**src/rtl/mem_port_ctrl_pkg.sv**
```systemverilog
// Shared definitions for the RAM port front end: byte-enable width, response buffer
// depth limits and occupancy counter width.
package mem_port_ctrl_pkg;

  localparam int unsigned RSP_DEPTH_MIN = 2;
  localparam int unsigned RSP_DEPTH_MAX = 16;

  function automatic int unsigned mem_be_w(int unsigned dw);
    return (dw + 7) / 8;
  endfunction

  // Wide enough to hold 0..depth inclusive.
  function automatic int unsigned occ_w(int unsigned depth);
    return $clog2(depth + 1);
  endfunction

endpackage

```
**src/rtl/mem_rsp_fifo.sv**
```systemverilog
// Register-based circular response buffer; only pointers and count are reset.
module mem_rsp_fifo
  import mem_port_ctrl_pkg::*;
#(
  parameter int unsigned DATA_W = 128,
  parameter int unsigned DEPTH  = 2,
  localparam int unsigned PtrW  = (DEPTH > 1) ? $clog2(DEPTH) : 1,
  localparam int unsigned CntW  = occ_w(DEPTH)
) (
  input  logic              clk,
  input  logic              reset_n,
  input  logic              push,
  input  logic [DATA_W-1:0] wdata,
  input  logic              pop,
  output logic [DATA_W-1:0] head,
  output logic [CntW-1:0]   count,
  output logic              empty,
  output logic              full
);

  logic [DATA_W-1:0] mem_q [DEPTH];
  logic [PtrW-1:0]   wr_ptr_q, wr_ptr_d;
  logic [PtrW-1:0]   rd_ptr_q, rd_ptr_d;
  logic [CntW-1:0]   count_q, count_d;

  function automatic logic [PtrW-1:0] ptr_inc(logic [PtrW-1:0] p);
    return (p == PtrW'(DEPTH - 1)) ? '0 : p + PtrW'(1);
  endfunction

  always_comb begin
    wr_ptr_d = wr_ptr_q;
    rd_ptr_d = rd_ptr_q;
    count_d  = count_q;
    if (push) wr_ptr_d = ptr_inc(wr_ptr_q);
    if (pop)  rd_ptr_d = ptr_inc(rd_ptr_q);
    case ({push, pop})
      2'b10:   count_d = count_q + CntW'(1);
      2'b01:   count_d = count_q - CntW'(1);
      default: count_d = count_q;
    endcase
  end

  always_ff @(posedge clk or negedge reset_n) begin
    if (!reset_n) begin
      wr_ptr_q <= '0;
      rd_ptr_q <= '0;
      count_q  <= '0;
    end else begin
      wr_ptr_q <= wr_ptr_d;
      rd_ptr_q <= rd_ptr_d;
      count_q  <= count_d;
    end
  end

  always_ff @(posedge clk) begin
    if (push) mem_q[wr_ptr_q] <= wdata;
  end

  assign head  = mem_q[rd_ptr_q];
  assign count = count_q;
  assign empty = (count_q == '0);
  assign full  = (count_q == CntW'(DEPTH));

  assert property (@(posedge clk) disable iff (!reset_n) !(push && full));
  assert property (@(posedge clk) disable iff (!reset_n) !(pop && empty));

endmodule

```
**src/rtl/mem_port_ctrl.sv**
```systemverilog
// One-port request/response front end for a block RAM with fixed 1-cycle read latency.
// Requests are throttled so every outstanding read always has a buffer slot.
module mem_port_ctrl
  import mem_port_ctrl_pkg::*;
#(
  parameter int unsigned DATA_W    = 128,
  parameter int unsigned ADDR_W    = 14,
  parameter int unsigned RSP_DEPTH = 2,
  localparam int unsigned BE_W     = mem_be_w(DATA_W)
) (
  input  logic              clk,
  input  logic              reset_n,
  input  logic              req_valid,
  output logic              req_ready,
  input  logic [BE_W-1:0]   req_we,
  input  logic [ADDR_W-1:0] req_addr,
  input  logic [DATA_W-1:0] req_wdata,
  output logic              rsp_valid,
  input  logic              rsp_ready,
  output logic [DATA_W-1:0] rsp_rdata,
  output logic              mem_en,
  output logic [BE_W-1:0]   mem_we,
  output logic [ADDR_W-1:0] mem_addr,
  output logic [DATA_W-1:0] mem_din,
  input  logic [DATA_W-1:0] mem_dout
);

  localparam int unsigned CntW = occ_w(RSP_DEPTH);

  logic              init_q;
  logic              rd_inflight_q, rd_inflight_d;
  logic              req_hs;
  logic [CntW-1:0]   fifo_count;
  logic [CntW-1:0]   occupancy;
  logic              fifo_empty, fifo_full;
  logic              fifo_push, fifo_pop;
  logic [DATA_W-1:0] fifo_head;

  // Ready depends on registered state only: no path from rsp_ready.
  assign occupancy = fifo_count + CntW'(rd_inflight_q);
  assign req_ready = init_q && (occupancy < CntW'(RSP_DEPTH));
  assign req_hs    = req_valid && req_ready;

  assign mem_en   = req_hs;
  assign mem_we   = req_hs ? req_we : '0;
  assign mem_addr = req_addr;
  assign mem_din  = req_wdata;

  assign rd_inflight_d = req_hs && (req_we == '0);

  always_ff @(posedge clk or negedge reset_n) begin
    if (!reset_n) begin
      init_q        <= 1'b0;
      rd_inflight_q <= 1'b0;
    end else begin
      init_q        <= 1'b1;
      rd_inflight_q <= rd_inflight_d;
    end
  end

  // Bypass: with an empty buffer the RAM output goes straight out; an unconsumed
  // beat is captured so it becomes the stable head on the next cycle.
  assign rsp_valid = !fifo_empty || rd_inflight_q;
  assign rsp_rdata = fifo_empty ? mem_dout : fifo_head;
  assign fifo_pop  = !fifo_empty && rsp_ready;
  assign fifo_push = rd_inflight_q && !(fifo_empty && rsp_ready);

  mem_rsp_fifo #(
    .DATA_W (DATA_W),
    .DEPTH  (RSP_DEPTH)
  ) u_rsp_fifo (
    .clk     (clk),
    .reset_n (reset_n),
    .push    (fifo_push),
    .wdata   (mem_dout),
    .pop     (fifo_pop),
    .head    (fifo_head),
    .count   (fifo_count),
    .empty   (fifo_empty),
    .full    (fifo_full)
  );

  assert property (@(posedge clk) disable iff (!reset_n) fifo_full |-> !req_ready);

endmodule

```
**config.mk**
```make
export PLATFORM = ihp-sg13g2
export DESIGN_NAME = mem_port_ctrl
export DESIGN_NICKNAME = d
export VERILOG_FILES = /design/src/rtl/mem_port_ctrl_pkg.sv /design/src/rtl/mem_rsp_fifo.sv /design/src/rtl/mem_port_ctrl.sv
export SDC_FILE = /design/constraint.sdc
export NUM_CORES = 1
export LEC_CHECK = 0
export BUFFER_PORTS_ARGS = -buffer_cell sg13g2_buf_2
export CAP_MARGIN = 5
export CORE_MARGIN = 20
export CORE_UTILIZATION = 50
export CTS_BUF_LIST = sg13g2_buf_8
export CTS_CLUSTER_DIAMETER = 100
export CTS_CLUSTER_SIZE = 8
export DETAILED_ROUTE_END_ITERATION = 6
export GPL_TIMING_DRIVEN = 0
export HOLD_SLACK_MARGIN = 0.03
export PLACE_DENSITY_LB_ADDON = 0.05
export SLEW_MARGIN = 25
export SYNTH_ARGS = -nofsm -noshare
export SYNTH_HDL_FRONTEND = slang
export SYNTH_HIERARCHICAL = 1
export SYNTH_SLANG_ARGS = --single-unit
```
**constraint.sdc**
```tcl
create_clock -name clk -period 4.1 [get_ports clk]
set_input_delay 0.41 -clock clk [delete_from_list [all_inputs] [get_ports clk]]
set_output_delay 0.41 -clock clk [all_outputs]
set_load 0.02 [all_outputs]
```
**ihp-sg13g2_excerpts/config.mk**
```make
# From ihp-sg13g2/config.mk (excerpt)
# A value set with ?= is a default, which the design's own settings replace.
export DONT_USE_CELLS += \
sg13g2_lgcp_1 \
sg13g2_sighold \
sg13g2_slgcp_1 \
sg13g2_dfrbp_2
export IO_PLACER_V ?= Metal2
export IO_PLACER_H ?= Metal3
export MIN_ROUTING_LAYER    ?= Metal2
export MAX_ROUTING_LAYER    ?= Metal5
```
**ihp-sg13g2_excerpts/tech.lef**
```lef
# From ihp-sg13g2/lef/sg13g2_tech.lef (excerpt)
LAYER Metal2
  TYPE ROUTING ;
  DIRECTION VERTICAL ;
  PITCH 0.48 ;
  WIDTH 0.20 ;
END Metal2
LAYER Metal3
  TYPE ROUTING ;
  DIRECTION HORIZONTAL ;
  PITCH 0.42 ;
  WIDTH 0.20 ;
END Metal3
LAYER Metal4
  TYPE ROUTING ;
  DIRECTION VERTICAL ;
  PITCH 0.48 ;
  WIDTH 0.20 ;
END Metal4
LAYER Metal5
  TYPE ROUTING ;
  DIRECTION HORIZONTAL ;
  PITCH 0.42 ;
  WIDTH 0.20 ;
END Metal5
# From ihp-sg13g2/lef/sg13g2_stdcell.lef (excerpt)
SITE CoreSite
  CLASS CORE ;
  SIZE 0.48 BY 3.78 ;
END CoreSite
```
**ihp-sg13g2_excerpts/setRC.tcl**
```tcl
# From ihp-sg13g2/setRC.tcl (excerpt)
# Resistance in kohm and capacitance in pF, per um of wire. Final timing uses extracted values instead.
set_layer_rc -layer Metal2 -resistance 2.53519E-03 -capacitance 1.69121E-04
set_layer_rc -layer Metal3 -resistance 1.54329E-03 -capacitance 1.82832E-04
set_layer_rc -layer Metal4 -resistance 6.31424E-04 -capacitance 1.66454E-04
set_layer_rc -layer Metal5 -resistance 6.84051E-04 -capacitance 8.57431E-05
set_wire_rc -signal -resistance 2.07259E-03 -capacitance 1.73072E-04
set_wire_rc -clock -resistance 2.48603E-03 -capacitance 1.44812E-04
```
**ihp-sg13g2_excerpts/cells.lib**
```liberty
/* Parts of the Liberty data used for synthesis and timing (excerpt, values as in the source). It
   holds, for a selection of cell families, the type with the most total area after synthesis of run
   1. Some cells of the worst setup path after layout of run 1 are included. Some of that path's
   arcs have their delay table, with only the index points near the path's slews and loads. Where
   several tables fit an arc's edges, the slowest sets its delay; tables that set no delay on this
   path are left out. Further tables are examples, with their first few index points only. Other
   cells, attributes and tables are omitted. */
/* ihp-sg13g2/lib/sg13g2_stdcell_typ_1p20V_25C.lib */
library (sg13g2_stdcell_typ_1p20V_25C) {
  delay_model : table_lookup;
  capacitive_load_unit (1,pf);
  leakage_power_unit : "1pW";
  time_unit : "1ns";
  voltage_unit : "1V";
  nom_temperature : 25;
  nom_voltage : 1.2;
  operating_conditions (sg13g2_stdcell_typ_1p20V_25C) {
    process : 1;
    temperature : 25;
    voltage : 1.2;
  }
  power_lut_template (POWER_7x7ds1) {
    variable_1 : input_transition_time;
    variable_2 : total_output_net_capacitance;
  }
  lu_table_template (TIMING_DELAY_7x7ds1) {
    variable_1 : input_net_transition;
    variable_2 : total_output_net_capacitance;
  }
  power_lut_template (passive_POWER_7x1ds1) {
    variable_1 : input_transition_time;
  }
  cell (sg13g2_a21oi_1) {
    area : 9.072;
    pin (Y) {
      direction : "output";
      function : "!((A1*A2)+B1)";
      max_capacitance : 0.3;
      timing () {
        related_pin : "A1";
        timing_sense : negative_unate;
        timing_type : combinational;
        cell_rise (TIMING_DELAY_7x7ds1) {
          index_1 ("0.0186, 0.0966, 0.174");
          index_2 ("0.001, 0.0234, 0.039");
          values ( \
            "0.0469102, 0.178703, 0.268736", \
            "0.0726478, 0.211162, 0.301619", \
            "0.0867366, 0.238452, 0.33006" \
          );
        }
      }
    }
    pin (A1) {
      direction : "input";
      capacitance : 0.00301392;
      rise_capacitance : 0.00298592;
      fall_capacitance : 0.00304192;
    }
    pin (A2) {
      direction : "input";
      capacitance : 0.00304949;
      rise_capacitance : 0.00309582;
      fall_capacitance : 0.00300316;
    }
    pin (B1) {
      direction : "input";
      capacitance : 0.00287829;
      rise_capacitance : 0.0029488;
      fall_capacitance : 0.00280779;
    }
  }
  cell (sg13g2_buf_1) {
    area : 7.2576;
    cell_leakage_power : 110.317;
    pin (X) {
      direction : "output";
      function : "A";
      max_capacitance : 0.3;
    }
    pin (A) {
      direction : "input";
      capacitance : 0.00226339;
      rise_capacitance : 0.00229273;
      fall_capacitance : 0.00223405;
    }
  }
  cell (sg13g2_buf_2) {
    area : 9.072;
    pin (X) {
      direction : "output";
      function : "A";
      max_capacitance : 0.6;
      timing () {
        related_pin : "A";
        timing_sense : positive_unate;
        timing_type : combinational;
        cell_fall (TIMING_DELAY_7x7ds1) {
          index_1 ("0.0186, 0.0966");
          index_2 ("0.001, 0.0468, 0.078, 0.1296");
          values ( \
            "0.0610477, 0.122568, 0.157706, 0.215185", \
            "0.0973287, 0.160149, 0.195372, 0.252816" \
          );
        }
      }
    }
    pin (A) {
      direction : "input";
      capacitance : 0.00261926;
      rise_capacitance : 0.002663;
      fall_capacitance : 0.00257552;
    }
  }
  cell (sg13g2_buf_8) {
    area : 23.5872;
    pin (X) {
      direction : "output";
      function : "A";
      max_capacitance : 2.4;
      timing () {
        related_pin : "A";
        timing_sense : positive_unate;
        timing_type : combinational;
        cell_fall (TIMING_DELAY_7x7ds1) {
          index_1 ("0.0186, 0.0966, 0.174, 0.3294");
          index_2 ("0.001, 0.1872");
          values ( \
            "0.0630408, 0.128584", \
            "0.100198, 0.166951", \
            "0.124937, 0.193854", \
            "0.160674, 0.234479" \
          );
        }
      }
    }
    pin (A) {
      direction : "input";
      capacitance : 0.00856578;
      rise_capacitance : 0.00870885;
      fall_capacitance : 0.00842272;
    }
  }
  cell (sg13g2_dfrbpq_1) {
    area : 48.9888;
    cell_leakage_power : 510.516;
    pin (Q) {
      direction : "output";
      function : "IQ";
      max_capacitance : 0.3;
      timing () {
        related_pin : "CLK";
        timing_sense : non_unate;
        timing_type : rising_edge;
        cell_rise (TIMING_DELAY_7x7ds1) {
          index_1 ("0.0186, 0.0966, 0.174");
          index_2 ("0.001, 0.0234");
          values ( \
            "0.156312, 0.221556", \
            "0.193883, 0.259702", \
            "0.219552, 0.28525" \
          );
        }
      }
    }
    pin (CLK) {
      direction : "input";
      capacitance : 0.00276968;
      rise_capacitance : 0.00296935;
      fall_capacitance : 0.00253673;
      internal_power () {
        rise_power (passive_POWER_7x1ds1) {
          index_1 ("0.0186, 0.0966");
          values ( \
            "0.0110468, 0.0106605" \
          );
        }
      }
    }
    pin (D) {
      direction : "input";
      capacitance : 0.00141962;
      rise_capacitance : 0.00140953;
      fall_capacitance : 0.00142972;
    }
    pin (RESET_B) {
      direction : "input";
      capacitance : 0.00508666;
      rise_capacitance : 0.00509659;
      fall_capacitance : 0.00507838;
    }
    ff (IQ,IQN) {
      clear : "RESET_B'";
      clocked_on : "CLK";
      next_state : "D";
    }
  }
  cell (sg13g2_mux2_1) {
    area : 18.144;
    cell_leakage_power : 246.339;
    pin (X) {
      direction : "output";
      function : "(!S*A0)+(S*A1)";
      max_capacitance : 0.3;
      timing () {
        related_pin : "S";
        timing_sense : negative_unate;
        timing_type : combinational;
        when : "(A0 * !A1)";
        cell_fall (TIMING_DELAY_7x7ds1) {
          index_1 ("0.174, 0.3294, 0.6408");
          index_2 ("0.001, 0.0234, 0.039");
          values ( \
            "0.193266, 0.259153, 0.295551", \
            "0.223782, 0.289763, 0.326061", \
            "0.268417, 0.334422, 0.370815" \
          );
        }
      }
      internal_power () {
        related_pin : "S";
        rise_power (POWER_7x7ds1) {
          index_1 ("0.0186, 0.0966, 0.174");
          index_2 ("0.001, 0.0234, 0.039");
          values ( \
            "0.00907677, 0.00945737, 0.00948487", \
            "0.00898543, 0.00934673, 0.00940513", \
            "0.00895423, 0.00924473, 0.00930633" \
          );
        }
      }
    }
    pin (A0) {
      direction : "input";
      capacitance : 0.00278055;
      rise_capacitance : 0.00282301;
      fall_capacitance : 0.00273808;
    }
    pin (A1) {
      direction : "input";
      capacitance : 0.00288461;
      rise_capacitance : 0.0029269;
      fall_capacitance : 0.00284232;
    }
    pin (S) {
      direction : "input";
      capacitance : 0.00505031;
      rise_capacitance : 0.00509659;
      fall_capacitance : 0.00500403;
    }
  }
  cell (sg13g2_nor2b_2) {
    area : 12.7008;
    pin (Y) {
      direction : "output";
      function : "!(A+!B_N)";
      max_capacitance : 0.6;
      timing () {
        related_pin : "B_N";
        timing_sense : positive_unate;
        timing_type : combinational;
        cell_rise (TIMING_DELAY_7x7ds1) {
          index_1 ("0.0186, 0.0966");
          index_2 ("0.001, 0.0468");
          values ( \
            "0.0785573, 0.213982", \
            "0.116584, 0.252127" \
          );
        }
      }
    }
    pin (A) {
      direction : "input";
      capacitance : 0.00567165;
      rise_capacitance : 0.00582798;
      fall_capacitance : 0.00551533;
    }
    pin (B_N) {
      direction : "input";
      capacitance : 0.00268047;
      rise_capacitance : 0.00272502;
      fall_capacitance : 0.00263592;
    }
  }
  cell (sg13g2_nor3_2) {
    area : 16.3296;
    cell_leakage_power : 185.71;
    pin (Y) {
      direction : "output";
      function : "!(A+B+C)";
      max_capacitance : 0.6;
    }
    pin (A) {
      direction : "input";
      capacitance : 0.00575969;
      rise_capacitance : 0.00569391;
      fall_capacitance : 0.00582547;
    }
    pin (B) {
      direction : "input";
      capacitance : 0.0057518;
      rise_capacitance : 0.00575015;
      fall_capacitance : 0.00575344;
    }
    pin (C) {
      direction : "input";
      capacitance : 0.00557185;
      rise_capacitance : 0.00574315;
      fall_capacitance : 0.00540054;
    }
  }
}
```
# Word level (Yosys, flattened, before mapping)
# Memories as Yosys holds them, arrays and structs flattened.
# Index checks and enable logic that the tools add are counted.
# op_classes
add_sub_neg	5
n_lt_le_gt_ge	1
eq_ne	2
mux	7
n_reduce_logical	12
# ops
cell	n
2-to-1 mux 128 bit	1
logical NOT 16 bit	1
2-to-1 mux 16 bit	1
logical AND 1 bit	6
2-to-1 mux 1 bit	4
case mux 2 bit (2 select lines)	1
adder 1 bit (second input constant)	2
adder 2 x 1 -> 2 bit	1
adder 2 x 1 -> 2 bit (second input constant)	1
equality test 2 x 1 -> 1 bit (second input constant)	1
equality test 2 bit (second input constant)	1
logical NOT 1 bit	2
logical NOT 2 bit	1
< comparator 2 bit (second input constant)	1
nonzero test 2 bit	1
subtractor 2 x 1 -> 2 bit (second input constant)	1
logical OR 1 bit	1
# word_totals
register_bits	6
ramBits	256
inputBits	290
output_inout_bits	289
elab_cells	33
n_memories	1
# mem_list
name	depth	word_bits	read_ports	rd_ports_with_merged_regs	write_ports	line	rtl
u_rsp_fifo.mem_q	2	128	1	0	1	mem_rsp_fifo.sv:21	logic [DATA_W-1:0] mem_q [DEPTH];

# Logic depth before layout (Yosys ltp)
# Gate-level depths: netlist of run 1.
# depth
ltp_word	6
ltp_mapped	11
ltp_nobuf	5

# By module
# The synthesis of run 1 kept the hierarchy.
# modules_own_cells
module	n_inst	cells_per_inst	area_per_inst_um2	seq_area_each_um2
mem_rsp_fifo	1	702	21043.4	12737.1
mem_port_ctrl	1	340	4267.5	98.0

# Least setup slack after synthesis of run 1
# OpenSTA, ideal clock, no wires.
# synth_path
kind	register to register
startpoint	register u_rsp_fifo.count_q[0], in the netlist u_rsp_fifo/count[0]
endpoint	memory u_rsp_fifo.mem_q[0][0]
setup_time_ns	0.122
arrival_time_ns	1.322
t_required_ns	3.978
path_slack_ns	2.657
stages_incl_launch_ff	12
n_path_buf	7
period_less_slack_ns	1.443
path_cell_list	dfrbpq_1 -> nor2_1 -> buf_2 -> buf_8 -> buf_8 -> a21oi_1 -> buf_16 -> nor2b_2 -> buf_8 -> buf_16 -> buf_16 -> mux2_1
# synth_via
elab_chain_len	6
# synth_lines
item	line	rtl
start, declared	mem_rsp_fifo.sv:24	logic [CntW-1:0] count_q, count_d;
start signal, assigned	mem_rsp_fifo.sv:51	count_q <= count_d;
logical NOT 2 bit	mem_rsp_fifo.sv:61	assign empty = (count_q == '0);
via fifo_empty	mem_port_ctrl.sv:35	logic fifo_empty, fifo_full;
logical AND 1 bit	mem_port_ctrl.sv:66	assign fifo_push = rd_inflight_q && !(fifo_empty && rsp_ready);
logical NOT 1 bit	mem_port_ctrl.sv:66	
logical AND 1 bit	mem_port_ctrl.sv:66	
via fifo_push	mem_port_ctrl.sv:36	logic fifo_push, fifo_pop;
2-to-1 mux 1 bit	mem_rsp_fifo.sv:56	if (push) mem_q[wr_ptr_q] <= wdata;
2-to-1 mux 1 bit (not written as such)	mem_rsp_fifo.sv:56	
end, declared	mem_rsp_fifo.sv:21	
# The timed path passes the listed nets, and every way through them passes these cells.

# Worst setup path in the final report of run 1
# layout_path
startpoint	register u_rsp_fifo.count_q[0], in the netlist u_rsp_fifo/count[0]
endpoint	memory u_rsp_fifo.mem_q[0][21]
# The elaborated chain is that of the path after synthesis.

# Cells and area after synthesis of run 1, for the excerpt's cell types
# synth_cells_by_type
cell	n	area_um2
dfrbpq_1	262	12835.1
mux2_1	513	9307.9
buf_1	142	1030.6
buf_8	28	660.4
nor3_2	8	130.6
buf_2	9	81.6
nor2b_2	1	12.7
a21oi_1	1	9.1
other types (17)	78	1242.8
all cells	1042	25310.8

# Slew, load and delay along the final worst setup path of run 1
# Loads are pin plus wire capacitance. Wire resistance can move a delay away from a plain table lookup.
# layout_path_start
kind	register to register
launch_clock_arrival_ns	0.2806
# layout_path_arcs
cell	pins	edge_in_out	wire_delay_in_ns	input_transition_ns	load_cap_pF	cell_delay_ns
dfrbpq_1	CLK->Q	rise->rise	0.0000	0.0332	0.0217	0.2236
nor2_1	B->Y	rise->fall	0.0002	0.0950	0.0036	0.0517
buf_2	A->X	fall->fall	0.0000	0.0333	0.0481	0.1304
buf_8	A->X	fall->fall	0.0007	0.0827	0.0300	0.1038
buf_1	A->X	fall->fall	0.0001	0.0282	0.1031	0.2871
buf_8	A->X	fall->fall	0.0011	0.3210	0.0146	0.1641
a21oi_1	A1->Y	fall->rise	0.0002	0.0348	0.0185	0.1560
buf_16	A->X	rise->rise	0.0001	0.1747	0.0344	0.1250
nor2b_2	B_N->Y	rise->rise	0.0009	0.0298	0.0092	0.1081
buf_8	A->X	rise->rise	0.0000	0.0626	0.0375	0.0914
buf_16	A->X	rise->rise	0.0004	0.0327	0.0506	0.0723
buf_1	A->X	rise->rise	0.0001	0.0264	0.1748	0.5378
buf_16	A->X	rise->rise	0.0029	0.7093	0.0210	0.2145
buf_1	A->X	rise->rise	0.0002	0.0485	0.0677	0.2509
mux2_1	S->X	rise->fall	0.0004	0.2792	0.0055	0.2271
# layout_capture
arrival_time_ns	3.0318
t_required_ns	4.2623
path_slack_ns	1.2305

==> impl_metrics.env, run 1 <==
export IMPL_outcome="finished, final reports clean"
export IMPL_min_to="u_rsp_fifo/count[1]$_DFFE_PN0P_"
export IMPL_whs_path_depth=1
export IMPL_cts_sinks=262
export IMPL_syn_to_final_growth_pct=29.3
export IMPL_wl_metal4_um=662
export IMPL_postCtsSetupBuffers=0
export IMPL_grt_pass1_wl_mm=82.5
export IMPL_h_tree_depth=3
export IMPL_wl_metal2_mm=31.3
export IMPL_fin_util_pct=66.4
export IMPL_fin_tns_setup_ns=0
export IMPL_r2r_end="u_rsp_fifo/mem_q[0][21]$_DFFE_PP_"
export IMPL_n_tap_cell=0
export IMPL_fin_crit_sh_pct=70.0
export IMPL_pre_cts_ws_ns=1.18
export IMPL_ir_worst_vdd_uv=3250
export IMPL_drtIter0Drc=290
export IMPL_n_antenna_cell=0
export IMPL_wl_mm=58.3
export IMPL_num_fill_cells=2361
export IMPL_rsz0062_at_grt="false"
export IMPL_drc=0
export IMPL_worstSkewPairLatency_ns=0.28
export IMPL_grt_use_total_pct=10.4
export IMPL_finalNetCount=2126
export IMPL_final_cell_mix="513 x mux2_1, 445 x buf_2, 262 x dfrbpq_1, 257 x tiehi, 202 x buf_1"
export IMPL_die_width_um=265
export IMPL_grt_overflow=0
export IMPL_tritoncts="built"
export IMPL_end_kind="flip-flop"
export IMPL_setup_viol=0
export IMPL_port_buffers=436
export IMPL_firstDrtPassIters=4
export IMPL_slew_headroom_pct=71.7
export IMPL_layout_drive_gt1_share_pct=30.4
export IMPL_slew_violations=0
export IMPL_final_common_cell="mux2_1"
export IMPL_crit_fanout=8
export IMPL_antenna_found_initial=0
export IMPL_min_from="u_rsp_fifo/count[1]$_DFFE_PN0P_"
export IMPL_drv_cap=0
export IMPL_core_area_mm2=0.0493
export IMPL_io_pins=579
export IMPL_startpoint_type="flip-flop"
export IMPL_cts_hold_buf=0
export IMPL_avgSynthCellArea_um2=24.3
export IMPL_final_antenna_net_count=0
export IMPL_path_class="reg -> reg"
export IMPL_hold_violations=0
export IMPL_cts_resized=0
export IMPL_die_h_um=265
export IMPL_setup_ws_ns=1.23
export IMPL_synthCells=1041
export IMPL_ys_warn_count=4
export IMPL_clock_tree_root_cell="buf_8"
export IMPL_viasPerCell=5.12
export IMPL_min_period_ns=2.87
export IMPL_hpwl_mm=48.3
export IMPL_leakage_nw=1280
export IMPL_initial_utilization_pct=51.4
export IMPL_worstHoldPathType="reg -> reg"
export IMPL_crit_arrival_ns=3.03
export IMPL_fin_skew_ns=0.00428
export IMPL_num_rows=58
export IMPL_worst_pin_slew_ns=0.710
export IMPL_wl_metal3_mm=26.3
export IMPL_required_ns=4.26
export IMPL_post_drt_wl_per_cell_um=31.7
export IMPL_grt_pass1_vias=10600
export IMPL_cts_made_buffers=42
export IMPL_cts_buffer_depth=3
export IMPL_via_count=9430
export IMPL_grt_max_degree=9
export IMPL_rr_worst_depth=14
export IMPL_die_area_mm2=0.0702
export IMPL_r2r_start="u_rsp_fifo/count[0]$_DFFE_PN0P_"
export IMPL_place_gp_congestion=0.711
export IMPL_fmax_mhz=348
export IMPL_p_per_area_mw_per_mm2=241
export IMPL_r2r_slack_ns=1.23
export IMPL_fanout_violations=0
export IMPL_clk_pin_slew_ns=0.03
export IMPL_whs_ns=0.305
export IMPL_top_layer_used="Metal5"
export IMPL_syn_area_mm2=0.0253
## how the worst max path moves through the flow
stage | end | from | slack (ns)
finish | u_rsp_fifo/mem_q[0][21]$_DFFE_PP_ | u_rsp_fifo/count[0]$_DFFE_PN0P_ | 1.23
detailed placement | u_rsp_fifo/mem_q[0][15]$_DFFE_PP_ | u_rsp_fifo/count[0]$_DFFE_PN0P_ | 1.18
CTS | u_rsp_fifo/mem_q[0][15]$_DFFE_PP_ | u_rsp_fifo/count[0]$_DFFE_PN0P_ | 1.17
global placement | u_rsp_fifo/mem_q[0][39]$_DFFE_PP_ | u_rsp_fifo/count[0]$_DFFE_PN0P_ | 2.46
global route | u_rsp_fifo/mem_q[0][15]$_DFFE_PP_ | u_rsp_fifo/count[0]$_DFFE_PN0P_ | 1.05
floorplan | u_rsp_fifo/mem_q[0][0]$_DFFE_PP_ | u_rsp_fifo/count[0]$_DFFE_PN0P_ | 2.67
## metal layers
layer | track usage [%] | vias to the layer above
Metal5 | 0 | -
Metal4 | 0.217 | 2
Metal3 | 17.4 | 94
Metal2 | 24.8 | 4253
Metal1 | - | 5081
## critical path: stages, from the launching register on
cell and delay (ns):
dfrbpq_1 0.22, nor2_1 0.05, buf_2 0.13, buf_8 0.10, buf_1 0.29, buf_8 0.16, a21oi_1 0.16, buf_16 0.12
nor2b_2 0.11, buf_8 0.09, buf_16 0.07, buf_1 0.54, buf_16 0.21, buf_1 0.25, mux2_1 0.23
## final cells by class
class                   count  area (um^2)  area share, %
plain buffers             205         2580           7.89
multi-input cells         553         9770           29.9
tie cells                 257         1870           5.70
repair buffers            496         4390           13.4
inverters                  19          103          0.316
flip-flops and latches    262        12800           39.2
clock buffers              49         1160           3.53
clock inverters             1         7.26         0.0222
## stage by stage
stage | area, um^2 | cells | total power, mW
2_1_floorplan | 27200 | 1296 | 5.43
3_3_place_gp | 31100 | 1732 | 6.32
5_1_grt | 32700 | 1842 | 8.20
3_5_place_dp | 31500 | 1792 | 6.42
4_1_cts | 32700 | 1842 | 7.96
6_report | 32700 | 1842 | 7.90
## registers in the layout (all words and copies together), names as in the netlist
register and flops:
u_rsp_fifo/mem_q 256, init_q 1, u_rsp_fifo/rd_ptr_q 1, u_rsp_fifo/count 2
u_rsp_fifo/wr_ptr_q 1, rd_inflight_q 1
## report_power, final
group,internal (mW),switching [mW],total (mW)
clock network,0.881,0.655,1.54
registers,3.50,0.0274,3.52
logic,1.47,1.37,2.84
(Power assumes the default switching activity.)
==> run 2, diff against run 1 <==
- ABC_AREA: not set -> 1
- CORE_UTILIZATION: 50 -> 47
- clock period: 4.1 -> 2.33 ns (I/O delays scaled with it)
==> run 2 against run 1 <==
Effect of this change:
- worst hold slack got worse by 0.16 ns
- worst setup slack got worse by 1.1 ns
- global-route usage rose by 0.44 points
- final area rose by 3.6%
- routed wire length rose by 12%
- synthesized area rose by 3.4%
- synthesized cell count rose by 40%
==> impl_metrics.env, run 2 <==
export IMPL_hold_violations=0
export IMPL_h_tree_depth=3
export IMPL_initial_utilization_pct=48.1
export IMPL_num_fill_cells=2797
export IMPL_postCtsSetupBuffers=0
export IMPL_firstDrtPassIters=4
export IMPL_place_gp_congestion=0.668
export IMPL_antenna_found_initial=0
export IMPL_finalNetCount=2566
export IMPL_regMostFlops="u_rsp_fifo/mem_q"
export IMPL_cts_hold_buf=0
export IMPL_layout_drive_gt1_share_pct=27.9
export IMPL_grt_use_total_pct=10.9
export IMPL_setup_ws_ns=0.169
export IMPL_seq_area_mm2=0.0128
export IMPL_multiInputGateArea_mm2=0.00937
export IMPL_grt_max_degree=9
export IMPL_grt_pass1_wl_mm=95.6
export IMPL_grt_overflow=0
export IMPL_crit_fanout=8
export IMPL_drc=0
export IMPL_via_count=11500
export IMPL_largest_reg_flops=256
export IMPL_worstSkewPairLatency_ns=0.29
export IMPL_post_drt_wl_per_cell_um=28.5
export IMPL_rsz0062_at_grt="false"
export IMPL_die_h_um=276
export IMPL_required_ns=2.10
export IMPL_min_period_ns=2.16
export IMPL_syn_to_final_growth_pct=29.5
export IMPL_path_class="reg -> out"
export IMPL_final_common_cell="buf_2"
export IMPL_power_total_mw=13.9
export IMPL_clock_tree_root_cell="buf_8"
export IMPL_n_antenna_cell=0
export IMPL_slew_violations=0
export IMPL_cts_buffer_depth=3
export IMPL_fin_crit_sh_pct=92.8
export IMPL_worstHoldPathType="in -> reg"
export IMPL_viasPerCell=5.04
export IMPL_leakage_nw=1520
export IMPL_avgSynthCellArea_um2=18.0
export IMPL_crit_slowest_cell="buf_1"
export IMPL_clk_pin_slew_ns=0.03
export IMPL_worst_pin_slew_ns=0.505
export IMPL_outcome="finished, final reports clean"
export IMPL_wl_mm=65.1
export IMPL_ys_warn_count=4
export IMPL_io_pins=579
export IMPL_final_cell_mix="483 x buf_2, 267 x nand2_1, 262 x dfrbpq_1, 257 x tiehi"
export IMPL_tritoncts="built"
export IMPL_die_area_mm2=0.0761
export IMPL_fanout_violations=0
export IMPL_cp_slowest_stage_delay_ns=0.40
export IMPL_p_per_area_mw_per_mm2=410
export IMPL_final_antenna_net_count=0
export IMPL_path_buf_inv=6
export IMPL_synthCells=1455
export IMPL_slew_headroom_pct=79.8
export IMPL_fmax_mhz=463
export IMPL_grt_pass1_vias=12700
export IMPL_core_area_mm2=0.0543
export IMPL_fin_skew_ns=0.00851
export IMPL_path_cells="buf_2, buf_8, buf_1, buf_8, buf_1, mux2_1, mux2_1, buf_2"
export IMPL_hpwl_mm=53.5
export IMPL_crit_arrival_ns=1.93
export IMPL_syn_area_mm2=0.0262
export IMPL_n_tap_cell=0
export IMPL_port_buffers=436
export IMPL_die_width_um=276
export IMPL_cts_sinks=262
export IMPL_ir_worst_vdd_uv=8980
export IMPL_setup_viol=0
export IMPL_drtIter0Drc=385
export IMPL_cts_made_buffers=42
export IMPL_end_kind="output port"
export IMPL_startpoint_type="flip-flop"
export IMPL_pre_cts_ws_ns=-0.730
export IMPL_drv_cap=0
export IMPL_cp_top_family="buffers and inverters"
export IMPL_num_rows=61
[run 2: metal layers]
layer | GRT usage [%] | share of wire (%) | routed length (um)
Metal3 | 18.3 | 47 | 30500
Metal4 | 0.169 | 0.90 | 589
Metal2 | 25.7 | 52 | 34000
Metal5 | 0 | 0 | 0
[run 2: path summary, 6_finish.rpt]
path | cells after the start | start | endpoint | slack, ns
worst min-delay path | 3 | mem_dout[80] | u_rsp_fifo/mem_q[1][80]$_DFFE_PP_ | 0.14
worst min register to register | 2 | u_rsp_fifo/mem_q[0][76]$_DFFE_PP_ | u_rsp_fifo/mem_q[0][76]$_DFFE_PP_ | 0.29
min in group asynchronous | 1 | reset_n | rd_inflight_q$_DFF_PN0_ | 0.18
max in group asynchronous | 1 | reset_n | u_rsp_fifo/count[1]$_DFFE_PN0P_ | 2.12
worst max-delay path | 8 | u_rsp_fifo/rd_ptr_q$_DFFE_PN0P_ | rsp_rdata[10] | 0.17
worst max register to register | 17 | u_rsp_fifo/count[1]$_DFFE_PN0P_ | u_rsp_fifo/mem_q[1][90]$_DFFE_PP_ | 0.21
[run 2: cell type report]
cell class | count | area share (%)
repair buffers | 522 | 13.9
inverters | 132 | 2.12
clock inverters | 1 | 0.0214
tie cells | 257 | 5.51
plain buffers | 235 | 9.52
flip-flops and latches | 262 | 37.9
clock buffers | 49 | 3.41
multi-input cells | 824 | 27.7
[run 2: stage by stage]
step                hold WS (ns)  instance area [um^2]  utilization [%]  setup TNS, ns  cells
floorplan                  0.266                 28000                -              0   1710
CTS                        0.115                 33800             62.2              0   2282
global route               0.114                 33900             62.3              0   2282
global placement           0.276                 32000             58.8              0   2146
detailed placement         0.279                 32600             60.0        -144.93   2232
finish                     0.141                 33900             62.3              0   2282
[run 2: worst register-to-register path, stage delays in order, from the launching register on]
cell and delay (ns):
dfrbpq_1 0.19, buf_1 0.11, nor2_1 0.07, buf_2 0.14, buf_8 0.11, buf_4 0.17
buf_8 0.12, buf_4 0.13, a21oi_1 0.10, buf_8 0.10, nand2_2 0.04, buf_8 0.09
buf_16 0.08, buf_4 0.17, buf_8 0.12, buf_2 0.12, nand2_1 0.07, o21ai_1 0.05
[run 2: timing repair]
item,4_1_cts,5_1_grt
resized for setup,14,39
endpoints found under the setup margin,272,208
gates cloned,0,0
[run 2: power breakdown]
part	switching (mW)	internal [mW]
Combinational	2.38	2.59
Clock	1.18	1.55
Sequential	0.0443	6.15
